$ cat src/rtl/rock_ctrl.sv
// rock_ctrl: averages heart-rate/cry-volume samples and ramps cradle rocking amplitude/frequency.
// Optional build macro ROCK_WATCHDOG_EN adds a sensor-silence watchdog (fault output).
`default_nettype none

module rock_ctrl #(
  parameter int SENS_W     = 8,
  parameter int OUT_W      = 3,
  parameter int AVG_LOG2   = 2,
  parameter int HR_HI      = 140,
  parameter int CRY_HI     = 100,
  parameter int STEP_TICKS = 4,
  parameter int CALM_TICKS = 8,
  parameter int WD_TICKS   = 16
) (
  input  logic              clk,
  input  logic              reset,
  input  logic              tick,
  input  logic              sample_valid,
  input  logic [SENS_W-1:0] hartslag,
  input  logic [SENS_W-1:0] huil_vol,
  output logic [OUT_W-1:0]  amp,
  output logic [OUT_W-1:0]  freq,
  output logic [1:0]        state,
  output logic              fault
);

  localparam int ACC_W  = SENS_W + AVG_LOG2;
  localparam int CNT_W  = (AVG_LOG2 > 0) ? AVG_LOG2 : 1;
  localparam int STEP_W = (STEP_TICKS > 1) ? $clog2(STEP_TICKS) : 1;
  localparam int CALM_W = $clog2(CALM_TICKS + 1);

  localparam logic [CNT_W-1:0]  CNT_LAST  = CNT_W'((1 << AVG_LOG2) - 1);
  localparam logic [STEP_W-1:0] STEP_LAST = STEP_W'(STEP_TICKS - 1);
  localparam logic [CALM_W-1:0] CALM_END  = CALM_W'(CALM_TICKS);
  localparam logic [SENS_W-1:0] HR_TH     = SENS_W'(HR_HI);
  localparam logic [SENS_W-1:0] CRY_TH    = SENS_W'(CRY_HI);
  localparam logic [OUT_W-1:0]  CODE_MAX  = {OUT_W{1'b1}};

  typedef enum logic [1:0] {
    IDLE      = 2'd0,
    RAMP_UP   = 2'd1,
    HOLD      = 2'd2,
    RAMP_DOWN = 2'd3
  } state_t;

  state_t             cur_state, nxt_state;
  logic [ACC_W-1:0]   acc_hr, acc_cry;
  logic [ACC_W-1:0]   hr_sum, cry_sum;
  logic [CNT_W-1:0]   smp_cnt;
  logic [SENS_W-1:0]  hr_avg, cry_avg;
  logic [STEP_W-1:0]  step_cnt, step_nxt;
  logic [CALM_W-1:0]  calm_cnt, calm_nxt;
  logic [OUT_W-1:0]   amp_nxt, freq_nxt;
  logic [OUT_W-1:0]   amp_dn, freq_dn;
  logic               stress;
  logic               wd_hit;

  assign hr_sum  = acc_hr + ACC_W'(hartslag);
  assign cry_sum = acc_cry + ACC_W'(huil_vol);

  always_ff @(posedge clk or posedge reset) begin
    if (reset) begin
      acc_hr  <= '0;
      acc_cry <= '0;
      smp_cnt <= '0;
      hr_avg  <= '0;
      cry_avg <= '0;
    end else if (wd_hit) begin
      acc_hr  <= '0;
      acc_cry <= '0;
      smp_cnt <= '0;
      hr_avg  <= '0;
      cry_avg <= '0;
    end else if (sample_valid) begin
      if (smp_cnt == CNT_LAST) begin
        // Window complete: the current sample is folded into this average.
        hr_avg  <= hr_sum[ACC_W-1:AVG_LOG2];
        cry_avg <= cry_sum[ACC_W-1:AVG_LOG2];
        acc_hr  <= '0;
        acc_cry <= '0;
        smp_cnt <= '0;
      end else begin
        acc_hr  <= hr_sum;
        acc_cry <= cry_sum;
        smp_cnt <= smp_cnt + 1'b1;
      end
    end
  end

  // Registered averages only, so a same-cycle sample never affects this tick.
  assign stress = ((hr_avg > HR_TH) || (cry_avg > CRY_TH)) && !wd_hit && !fault;

`ifdef ROCK_WATCHDOG_EN
  localparam int WD_W = $clog2(WD_TICKS + 1);
  localparam logic [WD_W-1:0] WD_LAST = WD_W'(WD_TICKS - 1);
  localparam logic [WD_W-1:0] WD_END  = WD_W'(WD_TICKS);

  logic [WD_W-1:0] wd_cnt;

  assign wd_hit = tick && !sample_valid && (wd_cnt == WD_LAST);

  always_ff @(posedge clk or posedge reset) begin
    if (reset) begin
      wd_cnt <= '0;
      fault  <= 1'b0;
    end else if (sample_valid) begin
      wd_cnt <= '0;
      fault  <= 1'b0;
    end else if (tick && (wd_cnt != WD_END)) begin
      wd_cnt <= wd_cnt + 1'b1;
      if (wd_hit) fault <= 1'b1;
    end
  end
`else
  assign wd_hit = 1'b0;
  assign fault  = 1'b0;
`endif

  assign amp_dn  = (amp == '0) ? amp : amp - 1'b1;
  assign freq_dn = (freq == '0) ? freq : freq - 1'b1;

  always_ff @(posedge clk or posedge reset) begin
    if (reset) begin
      cur_state <= IDLE;
      amp       <= '0;
      freq      <= '0;
      step_cnt  <= '0;
      calm_cnt  <= '0;
    end else begin
      cur_state <= nxt_state;
      amp       <= amp_nxt;
      freq      <= freq_nxt;
      step_cnt  <= step_nxt;
      calm_cnt  <= calm_nxt;
    end
  end

  always_comb begin
    nxt_state = cur_state;
    amp_nxt   = amp;
    freq_nxt  = freq;
    step_nxt  = step_cnt;
    calm_nxt  = calm_cnt;
    if (tick) begin
      case (cur_state)
        IDLE: begin
          if (stress) begin
            nxt_state = RAMP_UP;
            step_nxt  = '0;
          end
        end
        RAMP_UP: begin
          if (wd_hit) begin
            nxt_state = RAMP_DOWN;
            step_nxt  = '0;
          end else if (stress) begin
            if (step_cnt == STEP_LAST) begin
              step_nxt = '0;
              amp_nxt  = (amp == CODE_MAX) ? amp : amp + 1'b1;
              freq_nxt = (freq == CODE_MAX) ? freq : freq + 1'b1;
            end else begin
              step_nxt = step_cnt + 1'b1;
            end
          end else begin
            nxt_state = HOLD;
            calm_nxt  = '0;
          end
        end
        HOLD: begin
          if (wd_hit) begin
            nxt_state = RAMP_DOWN;
            step_nxt  = '0;
          end else if (stress) begin
            nxt_state = RAMP_UP;
            step_nxt  = '0;
          end else begin
            calm_nxt = calm_cnt + 1'b1;
            if (calm_cnt + 1'b1 == CALM_END) begin
              nxt_state = RAMP_DOWN;
              step_nxt  = '0;
            end
          end
        end
        default: begin
          if (stress) begin
            nxt_state = RAMP_UP;
            step_nxt  = '0;
          end else if (step_cnt == STEP_LAST) begin
            step_nxt = '0;
            amp_nxt  = amp_dn;
            freq_nxt = freq_dn;
            if ((amp_dn == '0) && (freq_dn == '0)) nxt_state = IDLE;
          end else begin
            step_nxt = step_cnt + 1'b1;
          end
        end
      endcase
    end
  end

  assign state = cur_state;

endmodule

`default_nettype wire
$ cat config.mk
export PLATFORM = ihp-sg13g2
export DESIGN_NAME = rock_ctrl
export DESIGN_NICKNAME = d
export VERILOG_FILES = /design/src/rtl/rock_ctrl.sv
export SDC_FILE = /design/constraint.sdc
export NUM_CORES = 1
export LEC_CHECK = 0
export BUFFER_PORTS_ARGS = -buffer_cell sg13g2_buf_2
export CORE_ASPECT_RATIO = 1.25
export CORE_UTILIZATION = 45
export DETAILED_ROUTE_END_ITERATION = 8
export SYNTH_ARGS = -nofsm -noshare
export SYNTH_HDL_FRONTEND = slang
export SYNTH_SLANG_ARGS = --single-unit
$ cat constraint.sdc
create_clock -name clk -period 3.55 [get_ports clk]
set_input_delay 0.355 -clock clk [delete_from_list [all_inputs] [get_ports clk]]
set_output_delay 0.355 -clock clk [all_outputs]
set_load 0.01 [all_outputs]
==> results of run 1 <==
[final cells by class]
type	instances	area, um^2	share of cell area (%)
Tie cell	1	7.26	0.118
Multi-Input combinational cell	289	2870	46.9
Clock inverter	4	21.8	0.355
Timing Repair Buffer	50	412	6.72
Sequential cell	52	2550	41.6
Clock buffer	9	131	2.13
Inverter	25	136	2.22
[power by group through the flow]
stage                     Sequential [mW]  Clock (mW)  Combinational [mW]
after floorplan                      1.23           0               0.546
after global placement               1.26           0               0.667
after detailed placement             1.27           0               0.680
after CTS                            1.26       0.232               0.681
after global routing                 1.28       0.254               0.774
final                                1.25       0.222               0.679
[stage by stage]
stage / setup slack [ns] / util (%) / cell area [um^2] / hold slack (ns)
detailed placement: 1.82 / 49.5 / 5970 / 0.276
floorplan: 2.06 / - / 5690 / 0.261
global route: 1.66 / 50.7 / 6130 / 0.283
global placement: 1.86 / 49.5 / 5970 / 0.272
CTS: 1.87 / 50.7 / 6130 / 0.289
finish: 1.89 / 50.7 / 6130 / 0.285
[per-layer routing]
metal	up-vias	wire length (um)
Metal5	-	0
Metal3	32	3720
Metal4	0	151
Metal2	1165	4920
Metal1	1455	-
[worst paths after layout]
check / cells after the start / slack (ns) / to / start
setup / recovery: 9 / 1.89 / amp[0]$_DFFE_PP0P_ / hr_avg[4]$_DFFE_PP0P_
hold / removal: 2 / 0.28 / cry_avg[6]$_DFFE_PP0P_ / cry_avg[6]$_DFFE_PP0P_
setup reg to reg: 9 / 1.89 / amp[0]$_DFFE_PP0P_ / hr_avg[4]$_DFFE_PP0P_
hold reg to reg: 2 / 0.28 / cry_avg[6]$_DFFE_PP0P_ / cry_avg[6]$_DFFE_PP0P_
max in group asynchronous: 4 / 2.58 / cry_avg[2]$_DFFE_PP0P_ / reset
min in group asynchronous: 2 / 0.43 / calm_cnt[3]$_DFFE_PP0P_ / reset
[kinds of logic (layout without fill, tap and decap cells)]
group	Yosys count	count (layout)	synth area share [%]
muxes	2	2	0.638
AOI/OAI and AO/OA	121	121	21.6
other	1	1	0.128
buffers and inverters	42	88	4.62
and+or+nand+nor	133	133	19.8
xor gates and xnor gates	33	33	8.42
DFF	52	52	44.8
[critical path: stages, from the launching register on]
cell and delay (ns):
dfrbpq_1 0.19, nor3_1 0.12, o21ai_1 0.10, a221oi_1 0.38
nand2b_1 0.17, a21o_1 0.16, buf_1 0.17, o21ai_1 0.08
a221oi_1 0.13, inv_1 0.05
[cell usage after synthesis (9+ instances only)]
| master | number | area share, % |
|---|---|---|
| a21o_1 | 14 | 3.1 |
| a21oi_1 | 22 | 3.5 |
| a221oi_1 | 12 | 3.1 |
| a22oi_1 | 9 | 1.7 |
| buf_1 | 15 | 1.9 |
| dfrbpq_1 | 52 | 45 |
| inv_1 | 25 | 2.4 |
| nand2_1 | 55 | 7.0 |
| nor2_1 | 20 | 2.6 |
| nor3_1 | 11 | 1.8 |
| o21ai_1 | 64 | 10 |
| xnor2_1 | 20 | 5.1 |
| xor2_1 | 13 | 3.3 |
[sequential cells by signal, summed over array words and instances (netlist names)]
| signal | flops |
|---|---|
| freq | 3 |
| step_cnt | 2 |
| cry_avg | 8 |
| acc_hr | 10 |
| smp_cnt | 2 |
| amp | 3 |
| state | 2 |
| calm_cnt | 4 |
| hr_avg | 8 |
| acc_cry | 10 |
==> results.md, run 1 <==
- Dpl hpwl: 6.78 mm
- Core region area: 12100 um^2
- Post-Syn Area: 5690 um^2
- CTS Hold Bufs: 0
- Post-synthesis area per instance: 14.8 um^2
- Congestion Overflow GR: 0
- WP data required: 3.67 ns
- GRT Total Usage: 5.85%
- Synth cell types: 29
- ANT nets after route: 0
- # DRC: 0
- Most common cell after layout, fill and taps aside: o21ai_1
- Clk_skew: 0.00682 ns
- Syn_nets: 404
- Register area share after synthesis: 44.8%
- Dominant synthesized flop cell: dfrbpq_1
- Share of cells above drive strength 1: 9.07%
- Clock network fraction of design power: 10.3%
- Setup violators final: 0
- Max-fanout violation count: 0
- Post-route non-filler standard cell count: 430
- Int Pwr: 1.51 mW
- Synth warn: 1
- Flop pwr share: 58.2%
- GRT Metal3 Usage: 8.76%
- Avg WL per Cell: 20.5 um
- Initial Utilization: 47.1%
- Crit path launch type: register
- Number of global-route vias before repair: 2633
- GRT Metal2 Usage: 15.2%
- Fin crit share: 46.8%
- Pins Over Slew Limit: 0
- CTS tree: done
- GR Util Metal4: 0%
- Slew margin rel.: 82.9%
- Layout net count: 448
- Pwr Total: 2.16 mW
- Final Hold Viols: 0
- MaxCap Viol Count: 0
- NetSw: 0.641 mW
- Clk slew on worst S/H paths: 0.05 ns
- Number of synthesized register bits: 52
- Ports: 29
- Global-route wire length before repair: 14.8 mm
- Maximum clock rate: 602 MHz
- RSZ-0062 raised after global routing: false
- Worst VDD drop: 5.66 mV
- 1st-pass router iterations: 4
- Tap cells: 0
- Power density cells: 352 nW/um^2
- Critical path arrival: 1.78 ns
- Largest net degree at the start of global routing: 9
- Synth Instances: 384
- Root Driver: buf_4
- GR peak layer: Metal2
- Row count: 32
- Filler instances: 719
- Antenna violations before repair: 0
- Hold Path Class: reg2reg
- Critical path type: reg2reg
- Placed Cells: 417
- Crit-path max FO: 8
- PortBufs: 27
- Commonest non-fill, non-tap cells in the layout: 64 x o21ai_1, 55 x nand2_1, 52 x dfrbpq_1, 29 x inv_1, 27 x buf_2
- Layout area overhead: 7.68%
- CTS HTree Levels: 3
- Switch share: 29.7%
- Vias per cell: 6.17
- Status: completed
- Post-route setup TNS: 0 ns
- Crit. End Element: register
- Die Height: 161 um
- # diodes: 0
- Logic pwr share: 31.5%
- Die area: 21800 um^2
- Min Tclk post-route: 1.66 ns
- Pleak: 394 nW
- DRT iter0 DRCs: 130
- Cts bufs inserted: 9
- Number of gates resized after cts: 0
- Routed wire length: 8.80 mm
- Clock sinks: 52
- Die W: 136 um
- Worst skew pair latency: 0.24 ns
- Clock buffer depth: 2
- Worst slew pin tran: 0.430 ns
- Via count: 2652
- Post-CTS repair timing setup buffer count: 0
- Final Wtd Congestion: 0.471
Note: power is estimated with default switching activity, not from simulation.
==> run 2, diff against run 1 <==
Clock period 3.55 ns to 1.7 ns, I/O delays scaled along.
==> results.md, run 2 (same netlist as run 1, synthesis figures left out) <==
- Status: completed (unchanged)
- Switch share: 30.0% (was 29.7%)
- Antenna violations before repair: 0 (unchanged)
- Min Tclk post-route: 1.50 ns (was 1.66 ns)
- CTS HTree Levels: 3 (unchanged)
- Global-route wire length before repair: 16.1 mm (was 14.8 mm)
- Congestion Overflow GR: 0 (unchanged)
- Vias per cell: 6.22 (was 6.17)
- Slew margin rel.: 90.7% (was 82.9%)
- Worst slew pin tran: 0.232 ns (was 0.430 ns)
- # DRC: 0 (unchanged)
- Post-route setup TNS: 0 ns (unchanged)
- Hold Path Class: in2reg (was reg2reg)
- NetSw: 1.36 mW (was 0.641 mW)
- WP data required: 1.82 ns (was 3.67 ns)
- Ports: 29 (unchanged)
- Routed wire length: 9.28 mm (was 8.80 mm)
- Clk_skew: 0.00673 ns (was 0.00682 ns)
- Number of gates resized after cts: 0 (unchanged)
- CTS Hold Bufs: 0 (unchanged)
- Cts bufs inserted: 9 (unchanged)
- PortBufs: 27 (unchanged)
- Critical path arrival: 1.62 ns (was 1.78 ns)
- Logic pwr share: 31.8% (was 31.5%)
- Worst setup path endpoint: acc_cry[9]$_DFFE_PP0P_ (was amp[0]$_DFFE_PP0P_)
- Flop-to-flop setup slack: 0.20 ns (was 1.89 ns)
- Clk slew on worst S/H paths: 0.05 ns (about the same)
- ANT nets after route: 0 (unchanged)
- Layout area overhead: 8.48% (was 7.68%)
- Layout net count: 454 (was 448)
- 1st-pass router iterations: 4 (unchanged)
- Critical R2R Launch: acc_cry[1]$_DFFE_PP0P_ (was hr_avg[4]$_DFFE_PP0P_)
- Crit path launch type: register (unchanged)
- Largest net degree at the start of global routing: 9 (unchanged)
- Cell depth of the worst flop-to-flop path: 8 (was 9)
- Tap cells: 0 (unchanged)
- Initial Utilization: 47.1% (unchanged)
- Row count: 32 (unchanged)
- Via count: 2713 (was 2652)
- Reg2reg end: acc_cry[9]$_DFFE_PP0P_ (was amp[0]$_DFFE_PP0P_)
- Worst skew pair latency: 0.23 ns (was 0.24 ns)
- Die area: 21800 um^2 (unchanged)
- Setup violators final: 0 (unchanged)
- Pleak: 394 nW (about the same)
- Clock network fraction of design power: 10.4% (was 10.3%)
- Post-CTS repair timing setup buffer count: 0 (unchanged)
- Core region area: 12100 um^2 (unchanged)
- Flop pwr share: 57.8% (was 58.2%)
- Crit-path max FO: 5 (was 8)
- Avg WL per Cell: 21.3 um (was 20.5 um)
- Final Hold Viols: 0 (unchanged)
- Dpl ws: 0.191 ns (was 1.82 ns)
- Crit. End Element: register (unchanged)
- Final Wtd Congestion: 0.473 (was 0.471)
- DRT iter0 DRCs: 165 (was 130)
- Max-fanout violation count: 0 (unchanged)
- Number of global-route vias before repair: 2782 (was 2633)
- CTS tree: done (unchanged)
- Largest regs: acc_cry: 10 flops, acc_hr: 10 flops (unchanged)
- Clock buffer depth: 2 (unchanged)
- Critical path type: reg2reg (unchanged)
- Final worst slack: 0.199 ns (was 1.89 ns)
- Clock sinks: 52 (unchanged)
- Share of cells above drive strength 1: 9.17% (was 9.07%)
- GRT Total Usage: 6.28% (was 5.85%)
- Power density cells: 734 nW/um^2 (was 352 nW/um^2)
- Most common cell after layout, fill and taps aside: o21ai_1 (unchanged)
- Pins Over Slew Limit: 0 (unchanged)
- Dpl hpwl: 7.18 mm (was 6.78 mm)
- Root Driver: buf_4 (unchanged)
- MaxCap Viol Count: 0 (unchanged)
- RSZ-0062 raised after global routing: false (unchanged)
- Maximum clock rate: 666 MHz (was 602 MHz)
- # diodes: 0 (unchanged)
- Die Height: 161 um (unchanged)
- Fin crit share: 88.3% (was 46.8%)
- Crit path from: acc_cry[1]$_DFFE_PP0P_ (was hr_avg[4]$_DFFE_PP0P_)
- Commonest non-fill, non-tap cells in the layout: 64 x o21ai_1, 55 x nand2_1, 52 x dfrbpq_1, 29 x inv_1 (was 64 x o21ai_1, 55 x nand2_1, 52 x dfrbpq_1, 29 x inv_1, 27 x buf_2)
- Die W: 136 um (unchanged)
- Worst VDD drop: 6.70 mV (was 5.66 mV)
- Int Pwr: 3.17 mW (was 1.51 mW)
run 2: area by class of cell:
type	count	area, um^2
Inverter	25	136
Clock buffer	9	131
Fill cell	715	5900
Timing Repair Buffer	56	457
Sequential cell	52	2550
Multi-Input combinational cell	289	2870
Tie cell	1	7.26
Clock inverter	4	21.8
run 2: worst max-delay path, stage by stage (launching register included):
cell and delay (ns):
dfrbpq_1 0.23, nor2_1 0.07, o21ai_1 0.20, a221oi_1 0.14, or3_1 0.20, a221oi_1 0.20, nor2_2 0.11, nor4_1 0.13
nand2b_1 0.10
run 2: per-stage QoR:
stage	power [mW]	utilization [%]	cells	area (um^2)	hold slack, ns
CTS	4.57	51.1	436	6170	0.108
finish	4.53	51.1	436	6170	0.124
detailed placement	4.09	49.8	423	6020	0.276
floorplan	3.71	-	384	5690	0.239
global route	4.87	51.1	436	6170	0.0964
global placement	4.04	49.8	423	6020	0.271
run 2: power by group through the flow:
stage          sequential, mW  combinational [mW]  clock [mW]
2_1_floorplan            2.57                1.14           0
3_5_place_dp             2.65                1.44           0
5_1_grt                  2.68                1.65       0.541
3_3_place_gp             2.64                1.40           0
4_1_cts                  2.62                1.45       0.495
6_report                 2.62                1.44       0.473
run 2: routing by layer:
metal	track usage [%]	routed length [um]
Metal5	0	0
Metal2	15.8	5120
Metal4	0	168
Metal3	9.88	3990
run 2: worst min path at each step:
stage,from,to,slack [ns],cells after the start
after floorplan,tick,state[1]$_DFFE_PP0P_,0.24,1
after global routing,tick,state[1]$_DFFE_PP0P_,0.1,2
after detailed placement,hr_avg[2]$_DFFE_PP0P_,hr_avg[2]$_DFFE_PP0P_,0.28,2
final,tick,state[1]$_DFFE_PP0P_,0.12,2
after global placement,hr_avg[2]$_DFFE_PP0P_,hr_avg[2]$_DFFE_PP0P_,0.27,2
after CTS,tick,state[1]$_DFFE_PP0P_,0.11,2
==> run 3, diff against run 2 <==
--- a/config.mk
+++ b/config.mk
@@ -11,2 +11,3 @@
 export DETAILED_ROUTE_END_ITERATION = 8
+export PLACE_DENSITY = 0.73
 export SYNTH_ARGS = -nofsm -noshare
==> constraint.sdc (replaced) <==
create_clock -name clk -period 1.7 [get_ports clk]
set_input_delay 0.085 -clock clk [delete_from_list [all_inputs] [get_ports clk]]
set_output_delay 0.085 -clock clk [all_outputs]
set_load 0.01 [all_outputs]
==> results.md, run 3 (same netlist as run 1, synthesis figures left out) <==
- Via count: 2728 (was 2713)
- Vias per cell: 6.26 (was 6.22)
- Clk slew on worst S/H paths: 0.06 ns (was 0.05 ns)
- Largest regs: acc_cry: 10 flops, acc_hr: 10 flops (unchanged)
- Largest net degree at the start of global routing: 9 (unchanged)
- Clock buffer depth: 2 (unchanged)
- Ports: 29 (unchanged)
- PortBufs: 27 (unchanged)
- Worst skew pair latency: 0.24 ns (was 0.23 ns)
- CTS tree: done (unchanged)
- Congestion Overflow GR: 0 (unchanged)
- Number of gates resized after cts: 0 (unchanged)
- Root Driver: buf_4 (unchanged)
- Status: completed (unchanged)
- Crit-path max cell delay: 0.24 ns (was 0.23 ns)
- Placed cell areas: 6000 um^2 (was 6020 um^2)
- Tap cells: 0 (unchanged)
- ANT nets after route: 0 (unchanged)
- Final Wtd Congestion: 0.472 (was 0.473)
- Crit path launch type: register (unchanged)
- Layout area overhead: 8.45% (was 8.48%)
- DRT iter0 DRCs: 255 (was 165)
- # DRC: 0 (unchanged)
- Post-route setup TNS: 0 ns (unchanged)
- Min Tclk post-route: 1.51 ns (was 1.50 ns)
- Commonest non-fill, non-tap cells in the layout: 64 x o21ai_1, 55 x nand2_1, 52 x dfrbpq_1, 29 x inv_1, 29 x buf_1 (was 64 x o21ai_1, 55 x nand2_1, 52 x dfrbpq_1, 29 x inv_1)
- Critical path type: reg2reg (unchanged)
- Final Hold Viols: 0 (unchanged)
- Core region area: 12100 um^2 (unchanged)
- Avg WL per Cell: 21.2 um (was 21.3 um)
- Die W: 136 um (unchanged)
- Dpl hpwl: 6.96 mm (was 7.18 mm)
- Final core occ: 51.1% (about the same)
- Initial Utilization: 47.1% (unchanged)
- Global-route wire length before repair: 15.4 mm (was 16.1 mm)
- Metal4 wire length: 161 um (was 168 um)
- Slowest CP cell: dfrbpq_1 (unchanged)
- Final instance area: 6170 um^2 (about the same)
- Cell depth of the worst flop-to-flop path: 8 (unchanged)
- GRT Total Usage: 6.10% (was 6.28%)
- Pins Over Slew Limit: 0 (unchanged)
- Crit-path max FO: 5 (unchanged)
- Pleak: 397 nW (was 394 nW)
- Routed wire length: 9.26 mm (was 9.28 mm)
- Power density cells: 738 nW/um^2 (was 734 nW/um^2)
- Setup violators final: 0 (unchanged)
- Worst Hold Path EP: state[1]$_DFFE_PP0P_ (unchanged)
- Hold path cells: 2 (unchanged)
- Most common cell after layout, fill and taps aside: o21ai_1 (unchanged)
- Crit. End Element: register (unchanged)
- Critical path arrival: 1.64 ns (was 1.62 ns)
- Final worst slack: 0.185 ns (was 0.199 ns)
- Worst slew pin tran: 0.244 ns (was 0.232 ns)
- Die Height: 161 um (unchanged)
- CP Cell Sequence: nor2_1 > o21ai_1 > a221oi_1 > or3_1 > a221oi_1 > nor2_2 > nor4_1 > nand2b_1 (unchanged)
- Most frequent cell on the critical path: a221oi_1 (unchanged)
- Critical R2R Launch: acc_cry[1]$_DFFE_PP0P_ (unchanged)
- Number of global-route vias before repair: 2598 (was 2782)
- Reg2reg end: acc_cry[9]$_DFFE_PP0P_ (unchanged)
- Clk_skew: 0.00780 ns (was 0.00673 ns)
- Share of cells above drive strength 1: 8.94% (was 9.17%)
- Antenna violations before repair: 0 (unchanged)
- Clock sinks: 52 (unchanged)
- MaxCap Viol Count: 0 (unchanged)
- Metal2 wire length: 5.28 mm (was 5.12 mm)
- Row count: 32 (unchanged)
- HP Start: tick (unchanged)
- Hold Path Class: in2reg (unchanged)
- Metal3 wire length: 3.82 mm (was 3.99 mm)
- # diodes: 0 (unchanged)
- CTS HTree Levels: 3 (unchanged)
- Die area: 21800 um^2 (unchanged)
- Cts bufs inserted: 9 (unchanged)
- Max-fanout violation count: 0 (unchanged)
- Dpl ws: 0.230 ns (was 0.191 ns)
- Layout net count: 454 (unchanged)
- Worst VDD drop: 7.00 mV (was 6.70 mV)
- Slew margin rel.: 90.3% (was 90.7%)
- RSZ-0062 raised after global routing: false (unchanged)
- Maximum clock rate: 660 MHz (was 666 MHz)
- WP data required: 1.82 ns (about the same)
- Flop-to-flop setup slack: 0.19 ns (was 0.20 ns)
- Fin crit share: 89.1% (was 88.3%)
- 1st-pass router iterations: 4 (unchanged)
[run 3: critical path, delay by kind of cell (launching register included)]
family / cells / cell delay [ns]
DFF: 1 / 0.24
and+or+nand+nor: 5 / 0.62
AOI/OAI and AO/OA: 3 / 0.54
[run 3: timing repair]
| item | 4_1_cts | 5_1_grt |
|---|---|---|
| setup endpoints to repair | 0 | 1 |
| setup buffers | 0 | 2 |
| hold buffers | 0 | 0 |
[run 3: worst max-delay path by stage]
stage	startpoint	endpoint
after floorplan	acc_hr[0]$_DFFE_PP0P_	acc_hr[5]$_DFFE_PP0P_
after global placement	acc_cry[0]$_DFFE_PP0P_	acc_cry[8]$_DFFE_PP0P_
after detailed placement	acc_cry[1]$_DFFE_PP0P_	acc_cry[9]$_DFFE_PP0P_
after CTS	acc_cry[1]$_DFFE_PP0P_	acc_cry[9]$_DFFE_PP0P_
after global routing	acc_cry[1]$_DFFE_PP0P_	acc_cry[9]$_DFFE_PP0P_
final	acc_cry[1]$_DFFE_PP0P_	acc_cry[9]$_DFFE_PP0P_
[run 3: per-layer routing]
layer,vias to the layer above,share of wire (%),track usage (%)
Metal5,-,0.054,0
Metal4,2,1.7,0
Metal3,41,41,8.85
Metal2,1219,57,16.3
Metal1,1466,-,-
[run 3: power breakdown]
group          switching, mW  internal, mW  total (mW)
clock network          0.278         0.203       0.481
logic                  0.815         0.632        1.45
registers              0.287          2.34        2.63
total                   1.38          3.17        4.55
[run 3: cell type report]
class                   count  area, um^2
multi-input cells         289        2870
repair buffers             56         455
flip-flops and latches     52        2550
fillers                   683        5910
clock buffers               9         131
clock inverters             4        21.8
inverters                  25         136
tie cells                   1        7.26
[run 3: through the flow]
stage          instances  power (mW)  hold slack [ns]
2_1_floorplan        384        3.71            0.154
3_3_place_gp         421        4.01            0.271
3_5_place_dp         421        4.08            0.273
4_1_cts              434        4.56           0.0127
5_1_grt              436        4.85          0.00450
6_report             436        4.55           0.0270
